<file path="src/rtl/m_pwm_burst.sv">
// Multi-channel PWM burst generator: each channel runs a fixed number of
// PWM periods (or continuously) from a start edge until completion or abort.
module m_pwm_burst #(
  parameter int unsigned CH = 2,
  parameter int unsigned PW = 32,
  parameter int unsigned TW = 16
) (
  input  logic             i_clk,
  input  logic             i_rst_n,
  input  logic [CH-1:0]    i_start,
  input  logic [CH-1:0]    i_stop,
  input  logic [CH*PW-1:0] i_period,
  input  logic [CH*PW-1:0] i_high,
  input  logic [CH*TW-1:0] i_times,
  output logic [CH-1:0]    o_pwm,
  output logic [CH-1:0]    o_busy,
  output logic [CH-1:0]    o_done,
  output logic [CH-1:0]    o_err
);

  typedef enum logic {
    S_IDLE = 1'b0,
    S_RUN  = 1'b1
  } state_t;

  logic [CH-1:0] r_start;
  logic [CH-1:0] r_arm;
  logic [CH-1:0] w_start_edge;

  // r_arm blocks a start that was already high when reset released until it drops
  assign w_start_edge = i_start & ~r_start & r_arm;

  always_ff @(posedge i_clk) begin
    if (!i_rst_n) begin
      r_start <= '0;
      r_arm   <= ~i_start;
    end else begin
      r_start <= i_start;
      r_arm   <= r_arm | ~i_start;
    end
  end

  for (genvar n = 0; n < CH; n++) begin : g_ch
    state_t        r_state;
    logic [PW-1:0] r_period;
    logic [PW-1:0] r_high;
    logic [PW-1:0] r_pcnt;
    logic [TW-1:0] r_times;
    logic [TW-1:0] r_tcnt;
    logic          r_pwm;
    logic          r_busy;
    logic          r_done;
    logic          r_err;
    logic [PW-1:0] w_period_in;
    logic [PW-1:0] w_high_in;
    logic [TW-1:0] w_times_in;
    logic          w_wrap;
    logic          w_last;

    assign w_period_in = i_period[n*PW +: PW];
    assign w_high_in   = i_high[n*PW +: PW];
    assign w_times_in  = i_times[n*TW +: TW];

    // Period boundary, and final period of a counted burst
    assign w_wrap = (r_pcnt == r_period - PW'(1));
    assign w_last = w_wrap && (r_times != '0) && (r_tcnt == r_times - TW'(1));

    always_ff @(posedge i_clk) begin
      if (!i_rst_n) begin
        r_state  <= S_IDLE;
        r_period <= '0;
        r_high   <= '0;
        r_times  <= '0;
        r_pcnt   <= '0;
        r_tcnt   <= '0;
        r_pwm    <= 1'b0;
        r_busy   <= 1'b0;
        r_done   <= 1'b0;
        r_err    <= 1'b0;
      end else begin
        r_done <= 1'b0;
        r_err  <= 1'b0;
        case (r_state)
          S_IDLE: begin
            r_pwm <= 1'b0;
            if (w_start_edge[n] && !i_stop[n]) begin
              if (w_period_in < PW'(2)) begin
                r_err <= 1'b1;
              end else begin
                r_state  <= S_RUN;
                r_period <= w_period_in;
                r_high   <= w_high_in;
                r_times  <= w_times_in;
                r_pcnt   <= '0;
                r_tcnt   <= '0;
                r_busy   <= 1'b1;
              end
            end
          end
          S_RUN: begin
            if (i_stop[n]) begin
              r_state <= S_IDLE;
              r_busy  <= 1'b0;
              r_pwm   <= 1'b0;
            end else begin
              r_pwm <= (r_pcnt < r_high);
              if (w_wrap) begin
                r_pcnt <= '0;
                if (w_last) begin
                  r_state <= S_IDLE;
                  r_busy  <= 1'b0;
                  r_done  <= 1'b1;
                end else if (r_tcnt != '1) begin
                  r_tcnt <= r_tcnt + TW'(1);
                end
              end else begin
                r_pcnt <= r_pcnt + PW'(1);
              end
            end
          end
          default: r_state <= S_IDLE;
        endcase
      end
    end

    assign o_pwm[n]  = r_pwm;
    assign o_busy[n] = r_busy;
    assign o_done[n] = r_done;
    assign o_err[n]  = r_err;
  end

endmodule

</file>
<file path="config.mk">
export PLATFORM = asap7
export DESIGN_NAME = m_pwm_burst
export DESIGN_NICKNAME = d
export VERILOG_FILES = /design/src/rtl/m_pwm_burst.sv
export SDC_FILE = /design/constraint.sdc
export NUM_CORES = 1
export LEC_CHECK = 0
export BUFFER_PORTS_ARGS = -buffer_cell BUFx2_ASAP7_75t_R
export CAP_MARGIN = 10
export CORE_UTILIZATION = 55
export CORNER = BC
export DETAILED_ROUTE_END_ITERATION = 8
export PLACE_DENSITY = 0.76
export SLEW_MARGIN = 20
export SYNTH_ARGS = -nofsm -noshare
export SYNTH_HDL_FRONTEND = slang
export SYNTH_SLANG_ARGS = --single-unit
export TNS_END_PERCENT = 1
</file>
<file path="constraint.sdc">
# times in ps, capacitances in fF
create_clock -name i_clk -period 420 [get_ports i_clk]
set_clock_uncertainty 10 [all_clocks]
set_input_delay 21 -clock i_clk [delete_from_list [all_inputs] [get_ports i_clk]]
set_output_delay 21 -clock i_clk [all_outputs]
set_load 2 [all_outputs]
</file>
==> flow_metrics.env, run 1 <==
export IMPL_wl_m3_um=3330
export IMPL_cts_tree="built"
export IMPL_worst_setup_path_end_kind="flip-flop"
export IMPL_path_buf_inv=0
export IMPL_yosys_warnings=1
export IMPL_viasPerCell=7.67
export IMPL_hpwl_um=4090
export IMPL_fmax_ghz=2.45
export IMPL_fill_cells=2097
export IMPL_irDropWorstVdd_uv=8780
export IMPL_synth_net_count=2164
export IMPL_core_area_um2=457
export IMPL_max_slew_margin_pct=40.5
export IMPL_start_util_pct=55.4
export IMPL_m2_length_um=2160
export IMPL_multiInputGateArea_um2=156
export IMPL_grt_pass1_wl_um=9400
export IMPL_clk_path_buf_depth=3
export IMPL_io_buffers=173
export IMPL_crit_top_cell="AND4x1"
export IMPL_worstMarginPinSlew_ps=190
export IMPL_path_max_fanout=24
export IMPL_status="completed"
export IMPL_antennaDiodeCount=0
export IMPL_routed_wl_um=6200
export IMPL_crit_arrival_ps=461
export IMPL_final_seq_area_um2=78.7
export IMPL_setup_violations=0
export IMPL_die_w_um=23.5
export IMPL_area_delta_synth_final_pct=22.5
export IMPL_syn_cell_area_um2=254
export IMPL_num_vias=21503
export IMPL_cts_num_sinks=270
export IMPL_first_global_vias=19571
export IMPL_crit_family="simple AND/OR/NAND/NOR gates"
export IMPL_crit_chain="AND4x1 -> AND4x1 -> AOI21x1 -> OA21x2 -> OR5x1 -> OR4x1 -> AO21x1 -> AND2x2 -> OA211x2"
export IMPL_power_leakage_nw=207
export IMPL_yosysUniqueCellTypes=42
export IMPL_numCtsBuffers=16
export IMPL_drv_cap=0
export IMPL_finalSetupTns_ps=0
export IMPL_timing_final_hold_violations=0
export IMPL_gp_congestion=0.606
export IMPL_drt_iter0_markers=407
export IMPL_routed_wl_m4_um=533
export IMPL_rsz0062_at_grt="false"
export IMPL_fin_nets=2803
export IMPL_period_needed_ps=408
export IMPL_ios=174
export IMPL_drtPass1Iterations=6
export IMPL_clk_pin_slew_worst_paths_ps=16
export IMPL_critPathRequiredTime_ps=473
export IMPL_ys_seq_area_share_pct=31.1
export IMPL_clockRootBuffer="BUFx8"
export IMPL_dieArea_um2=551
export IMPL_grt_overflow=0
export IMPL_powerDensity_nw_per_um2=9200
export IMPL_min_path_type="in2reg"
export IMPL_antenna_left=0
export IMPL_async_reset_ff_share_pct=0
export IMPL_cpPeakStageDelay_ps=58
export IMPL_post_cts_resized=0
export IMPL_htreeDepth=1
export IMPL_wire_per_inst_um=2.21
export IMPL_cp_start_kind="flip-flop"
export IMPL_fin_crit_sh_pct=97.1
export IMPL_grt_max_degree=121
export IMPL_ys_ff_latch=270
export IMPL_grt_use_total_pct=12.5
export IMPL_rows=79
export IMPL_crit_type="reg2reg"
export IMPL_synth_flop_cell="DFFHQNx1"
export IMPL_syn_avg_cell_area_um2=0.127
export IMPL_clk_latency_ps=66
export IMPL_dieHeight_um=23.5
export IMPL_power_mw=2.86
export IMPL_cpMaxStageDelayCell="AND4x1"
export IMPL_post_route_drc_count=0
export IMPL_slew_violations=0
export IMPL_syn_inst=1998
export IMPL_drive_gt1_share_pct=50.1
layout by cell type, fill, tap and decap left out, types with 12 or more instances in the layout:
| cell | instances |
|---|---|
| BUFx16f | 14 |
| BUFx2 | 737 |
| AND5x1 | 25 |
| XNOR2x2 | 114 |
| OR2x2 | 59 |
| BUFx3 | 27 |
| AO221x1 | 16 |
| AND3x1 | 136 |
| OA21x2 | 18 |
| AO22x1 | 12 |
| INVx1 | 171 |
| OAI21x1 | 35 |
| DFFHQNx1 | 270 |
| AND2x2 | 53 |
| AND4x1 | 84 |
| AO21x1 | 43 |
| NOR2x1 | 58 |
| OR3x1 | 86 |
| AOI21x1 | 26 |
| XOR2x2 | 54 |
| OR4x1 | 80 |
| OR5x1 | 42 |
| NAND2x1 | 186 |
| NAND3x1 | 20 |
| MAJx2 | 19 |
| OA211x2 | 187 |
cells in the mapped netlist (43+ instances only):
library cell | number | area share [%]
DFFHQNx1 | 270 | 31
NAND2x1 | 187 | 6.5
OA211x2 | 187 | 8.6
INVx1 | 171 | 3.0
AND3x1 | 136 | 4.7
BUFx2 | 130 | 3.7
XNOR2x2 | 114 | 7.2
OR3x1 | 86 | 3.0
AND4x1 | 84 | 3.4
OR4x1 | 80 | 3.2
OR2x2 | 60 | 2.1
NOR2x1 | 58 | 2.0
XOR2x2 | 54 | 3.4
AND2x2 | 53 | 1.8
AO21x1 | 43 | 1.5
layer usage:
metal	GRT usage (%)	vias up	part of all wire, %
M1	-	8437	-
M2	27.4	11629	35
M3	28.5	1284	54
M4	1.99	153	8.6
M5	2.43	0	2.7
M6	0	0	0
M7	0	-	0
repair_timing:
item	in CTS	in global routing
endpoints found under the hold margin	174	93
setup buffers	0	0
hold buffers	451	114
report_power, final:
part | internal (mW) | switching, mW
logic | 0.519 | 0.403
registers | 1.04 | 0.0648
clock network | 0.465 | 0.366
total | 2.02 | 0.834
metrics by stage:
step                      setup slack (ps)  instance area (um2)  hold WS, ps  instances  utilization (%)
after CTS                             19.8                  302        -33.5       2691             66.1
after global routing                 0.341                  311       -0.875       2805             67.9
after floorplan                       67.4                  254         5.59       1998                -
after global placement                19.1                  262         19.8       2212             57.4
final                                 12.0                  311         1.55       2805             67.9
after detailed placement              12.3                  262         20.4       2212             57.4
worst min-delay path, delay by kind of cell:
| kind | cells | cell delay (ps) |
|---|---|---|
| buffers and inverters | 4 | 49 |
| AO/OA/AOI/OAI | 1 | 21 |
kinds of logic (layout without fill, tap and decap cells):
family / count (synthesis) / after routing / share of synthesized area, %
buffers and inverters: 317 / 966 / 7.40
DFF: 270 / 270 / 31.1
and+or+nand+nor: 843 / 843 / 31.7
xor gates and xnor gates: 168 / 168 / 10.6
AOI/OAI and AO/OA: 381 / 381 / 18.2
adders and majority gates: 19 / 19 / 0.983
sequential cells by signal (all words and copies together), names as in the netlist:
name	cells
g_ch.r_pwm	2
g_ch.r_busy	2
g_ch.r_pcnt	64
g_ch.r_high	64
r_arm	2
g_ch.r_times	32
g_ch.r_tcnt	32
g_ch.r_done	2
g_ch.r_state	2
g_ch.r_err	2
r_start	2
g_ch.r_period	64
cell type report:
cell class | instances | share of cell area [%]
multi-input cells | 1411 | 50.3
flip-flops and latches | 270 | 25.3
repair buffers | 767 | 18.2
inverters | 171 | 2.41
clock buffers | 23 | 2.19
well taps | 158 | 1.48
clock inverters | 5 | 0.117
worst paths after layout:
| path | start | endpoint | slack (ps) | depth (start not counted) |
|---|---|---|---|---|
| worst min register to register | r_arm[1] | r_arm[1] | 38 | 2 |
| worst min-delay path | i_period[27] | g_ch[0].r_period[27] | 2 | 5 |
| worst max register to register | g_ch[1].r_period[9] | g_ch[1].r_pcnt[22] | 12 | 9 |
| worst max-delay path | g_ch[1].r_period[9] | g_ch[1].r_pcnt[22] | 12 | 9 |
Note: power is estimated with default switching activity, not from simulation.
==> inputs of run 2 (changes only) <==
Settings changed: HOLD_SLACK_MARGIN set to 2.0.
Clock period 420 ps to 440 ps, I/O delays scaled along.
==> run 2 against run 1 <==
  * The flow now finishes with violations (max-slew violations)
  * Worst setup slack worse by 1.9 ps
  * Combinational power is 4.2% lower
  * Clock-buffer cell count is 2 higher
  * Sequential cell count stayed put
  * Critical endpoint unchanged
  * Largest cell class unchanged
==> flow_metrics.env, run 2 (synthesized netlist as in run 1, its figures left out) <==
export IMPL_max_slew_margin_pct=-46.9
export IMPL_wire_per_inst_um=2.23
export IMPL_drive_gt1_share_pct=50.2
export IMPL_irDropWorstVdd_uv=6960
export IMPL_timing_final_hold_violations=0
export IMPL_viasPerCell=7.65
export IMPL_setup_violations=0
export IMPL_crit_top_cell="AND4x1"
export IMPL_cts_setup_buffers=0
export IMPL_ctsHoldBuffers=448
export IMPL_ios=174
export IMPL_rows=79
export IMPL_crit_type="reg2reg"
export IMPL_power_mw=2.72
export IMPL_finalSetupTns_ps=0
export IMPL_htreeDepth=1
export IMPL_cp_start_kind="flip-flop"
export IMPL_post_route_drc_count=0
export IMPL_period_needed_ps=430
export IMPL_powerDensity_nw_per_um2=8740
export IMPL_fin_cells=2811
export IMPL_final_area_um2=311
export IMPL_grt_pass1_wl_um=9430
export IMPL_antenna_left=0
export IMPL_grt_use_total_pct=12.6
export IMPL_core_area_um2=457
export IMPL_fmax_ghz=2.33
export IMPL_clockRootBuffer="BUFx8"
export IMPL_status="finished with violations"
export IMPL_numCtsBuffers=17
export IMPL_fin_nets=2809
export IMPL_dieHeight_um=23.5
export IMPL_post_cts_resized=0
export IMPL_placed_cell_area_um2=261
export IMPL_antennaDiodeCount=0
export IMPL_drv_cap=0
export IMPL_clk_path_buf_depth=3
export IMPL_drt_iter0_markers=519
export IMPL_critPathRequiredTime_ps=492
export IMPL_worst_setup_path_end_kind="flip-flop"
export IMPL_final_cell_mix="759 x BUFx2, 270 x DFFHQNx1, 187 x OA211x2"
export IMPL_power_leakage_nw=207
export IMPL_final_common_cell="BUFx2"
export IMPL_crit_chain="AND4x1 -> AND4x1 -> AND3x1 -> NOR3x1 -> OR5x1 -> OR4x1 -> AO21x1 -> AND2x2 -> OA211x2"
export IMPL_cts_tree="built"
export IMPL_area_delta_synth_final_pct=22.7
export IMPL_num_vias=21516
export IMPL_grt_overflow=0
export IMPL_cpPeakStageDelay_ps=62
export IMPL_reg_largest_list="g_ch.r_high x64, g_ch.r_pcnt x64, g_ch.r_period x64"
export IMPL_fin_crit_sh_pct=97.7
export IMPL_dp_cells=2196
export IMPL_dieArea_um2=551
export IMPL_grt_max_degree=133
export IMPL_cpMaxStageDelayCell="AND4x1"
export IMPL_io_buffers=173
export IMPL_routed_wl_um=6270
export IMPL_crit_arrival_ps=482
export IMPL_clk_pin_slew_worst_paths_ps=21
export IMPL_path_max_fanout=24
export IMPL_slew_violations=79
export IMPL_fill_cells=2109
export IMPL_hpwl_um=4060
export IMPL_min_path_type="in2reg"
export IMPL_clk_latency_ps=68
export IMPL_drtPass1Iterations=4
export IMPL_violations="max-slew violations"
export IMPL_gp_congestion=0.606
export IMPL_first_global_vias=19463
export IMPL_start_util_pct=55.4
export IMPL_worstMarginPinSlew_ps=470
export IMPL_rsz0062_at_grt="false"
export IMPL_cts_num_sinks=270
export IMPL_die_w_um=23.5
-- run 2: changes by cell type in the layout (fill, tap and decap cells not counted), moves of 2 or more --
cell	delta
INVx3	-2
BUFx2	+22
BUFx12	+2
BUFx3	-17
-- run 2: area by class of cell --
| cell class | count | area [um2] | share of cell area (%) |
|---|---|---|---|
| sequential | 270 | 78.7 | 25.3 |
| multi-input combinational | 1411 | 156 | 50.2 |
| inverter | 171 | 7.48 | 2.40 |
| clock buffer | 25 | 6.58 | 2.11 |
| clock inverter | 4 | 0.569 | 0.183 |
| tap | 158 | 4.61 | 1.48 |
| timing repair buffer | 772 | 57.0 | 18.3 |
-- run 2: power by group --
| group | switching [mW] | internal (mW) |
|---|---|---|
| Sequential | 0.0673 | 0.994 |
| Clock | 0.350 | 0.423 |
| Combinational | 0.382 | 0.502 |
| Total | 0.799 | 1.92 |
-- run 2: routing by layer --
metal | wire [um] | track usage (%)
M7 | 9 | 0
M6 | 1 | 0
M5 | 178 | 2.30
M4 | 528 | 1.95
M3 | 3420 | 28.7
M2 | 2140 | 27.4
-- run 2: path summary, 6_finish.rpt --
| kind | startpoint | endpoint | slack [ps] | cells past startpoint |
|---|---|---|---|---|
| setup / recovery | g_ch[1].r_period[1] | g_ch[1].r_pcnt[22] | 10 | 9 |
| hold / removal | i_high[44] | g_ch[1].r_high[12] | 0.9 | 5 |
| setup reg to reg | g_ch[1].r_period[1] | g_ch[1].r_pcnt[22] | 10 | 9 |
| hold reg to reg | r_arm[0] | r_arm[0] | 37 | 2 |
-- run 2: worst max-delay path, delay by kind of cell, from the launching register on --
kind            cells  cell delay (ps)
compound gates      2               75
simple gates        7              282
flops               1               52
-- run 2: per-stage QoR --
stage                     util, %  hold slack (ps)  worst slack (ps)
final                        68.0            0.937              10.1
after CTS                    65.8            -33.0              19.3
after floorplan                 -             6.59              87.4
after global routing         68.0             1.06              1.28
after global placement       57.1             20.6              20.7
after detailed placement     57.1             21.5              12.9
==> inputs of run 3 (changes only) <==
Clock period 440 ps to 420 ps, I/O delays scaled along.
==> run 3 against run 2 <==
  * The run now ends clean
  * Critical path depth did not move
  * Clock power up 7.5%
  * First-iteration DRC count shrank 9.8%
  * Worst hold slack better by 3.5 ps
  * Via count up 1.4%
  * Sequential cell count unchanged
  * Fmax up 5.3%
  * Sequential power grew 5%
  * Clock-buffer cell count fell by 2
  * Critical endpoint unchanged
  * Largest power group unchanged
==> flow_metrics.env, run 3 (synthesized netlist as in run 1, its figures left out) <==
export IMPL_status="completed"
export IMPL_post_cts_resized=0
export IMPL_viasPerCell=7.62
export IMPL_core_area_um2=457
export IMPL_post_route_drc_count=0
export IMPL_internal_power_mw=2.03
export IMPL_max_slew_margin_pct=42.0
export IMPL_drt_iter0_markers=468
export IMPL_drive_gt1_share_pct=51.2
export IMPL_irDropWorstVdd_uv=8570
export IMPL_clk_pin_slew_worst_paths_ps=14
export IMPL_fin_crit_sh_pct=97.2
export IMPL_grt_use_total_pct=12.5
export IMPL_dieArea_um2=551
export IMPL_crit_type="reg2reg"
export IMPL_cts_num_sinks=270
export IMPL_worst_setup_path_end_kind="flip-flop"
export IMPL_crit_arrival_ps=461
export IMPL_power_mw=2.87
export IMPL_fin_nets=2860
export IMPL_min_path_type="in2reg"
export IMPL_die_w_um=23.5
export IMPL_powerDensity_nw_per_um2=9120
export IMPL_grt_max_degree=121
export IMPL_fin_ws_ps=11.6
export IMPL_worstMarginPinSlew_ps=185
export IMPL_final_common_cell="BUFx2"
export IMPL_timing_final_hold_violations=0
export IMPL_final_cell_mix="794 x BUFx2, 270 x DFFHQNx1, 187 x OA211x2"
export IMPL_cp_start_kind="flip-flop"
export IMPL_dieHeight_um=23.5
export IMPL_clockPowerShare_pct=28.9
export IMPL_hpwl_um=4090
export IMPL_pre_cts_ws_ps=12.3
export IMPL_area_delta_synth_final_pct=24.2
export IMPL_period_needed_ps=408
export IMPL_power_leakage_nw=210
export IMPL_critPathRequiredTime_ps=472
export IMPL_netSwitchingFraction_pct=29.2
export IMPL_first_global_vias=19571
export IMPL_drtPass1Iterations=6
export IMPL_cts_tree="built"
export IMPL_setup_violations=0
export IMPL_clk_path_buf_depth=3
export IMPL_grt_busiest_layer="M3"
export IMPL_start_util_pct=55.4
export IMPL_post_route_util_pct=68.8
export IMPL_num_vias=21808
export IMPL_grt_pass1_wl_um=9400
export IMPL_slew_violations=0
export IMPL_fill_cells=2059
export IMPL_finalSetupTns_ps=0
export IMPL_gr_usage_m3_pct=28.5
export IMPL_antenna_left=0
export IMPL_timing_hold_ws_ps=4.46
export IMPL_path_max_fanout=24
export IMPL_multiInputGateArea_um2=156
export IMPL_fmax_ghz=2.45
export IMPL_wire_per_inst_um=2.22
export IMPL_share_seq_of_total_power_pct=38.5
export IMPL_gp_congestion=0.606
export IMPL_grtUsagem2_pct=27.4
export IMPL_grt_overflow=0
export IMPL_drv_cap=0
export IMPL_gr_usage_m4_pct=1.99
export IMPL_antennaDiodeCount=0
export IMPL_rsz0062_at_grt="false"
export IMPL_numCtsBuffers=16
export IMPL_routed_wl_um=6340
export IMPL_htreeDepth=1
export IMPL_ios=174
export IMPL_clockRootBuffer="BUFx8"
export IMPL_reg_largest_list="g_ch.r_high x64, g_ch.r_pcnt x64, g_ch.r_period x64"
export IMPL_switchingPower_mw=0.838
export IMPL_final_seq_area_um2=78.7
export IMPL_rows=79
export IMPL_clk_latency_ps=68
export IMPL_combPwrFrac_pct=32.6
export IMPL_io_buffers=173
## run 3: stage by stage
stage / cell area, um2 / std cells
after floorplan: 254 / 1998
after global placement: 262 / 2212
after detailed placement: 262 / 2212
after CTS: 302 / 2691
after global routing: 315 / 2862
final: 315 / 2862
## run 3: layout make-up
cell class	instances	share of cell area, %
clock buffers	23	2.16
clock inverters	5	0.116
inverters	171	2.38
multi-input cells	1411	49.6
flip-flops and latches	270	25.0
well taps	158	1.46
repair buffers	824	19.3
## run 3: worst paths after layout
check | startpoint | endpoint | slack (ps) | depth (start not counted)
max reg2reg | g_ch[1].r_period[9] | g_ch[1].r_pcnt[22] | 12 | 9
min reg2reg | r_arm[0] | r_arm[0] | 38 | 2
max | g_ch[1].r_period[9] | g_ch[1].r_pcnt[22] | 12 | 9
min | i_period[51] | g_ch[1].r_period[19] | 4 | 5
## run 3: worst max-delay path, cell delays in order (launching register included)
cell,delay [ps]
DFFHQNx1,49
AND4x1,48
AND4x1,58
AOI21x1,26
OA21x2,23
OR5x1,31
OR4x1,38
AO21x1,31
AND2x2,41
OA211x2,43
## run 3: what timing repair did
| item | 4_1_cts | 5_1_grt |
|---|---|---|
| hold buffers | 451 | 171 |
| setup buffers | 0 | 0 |
| hold endpoints to repair | 175 | 144 |
## run 3: routing by layer
| metal | vias to the layer above | routed length [um] |
|---|---|---|
| M3 | 1330 | 3440 |
| M4 | 151 | 570 |
| M7 | - | 0 |
| M6 | 0 | 0 |
| M1 | 8551 | - |
| M5 | 2 | 170 |
| M2 | 11774 | 2160 |
## run 3: power groups by stage
stage	clock [mW]	sequential [mW]	combinational, mW
3_3_place_gp	0	1.14	0.769
5_1_grt	0.860	1.11	0.967
6_report	0.831	1.11	0.935
4_1_cts	0.832	1.11	0.882
3_5_place_dp	0	1.14	0.775
2_1_floorplan	0	1.12	0.703
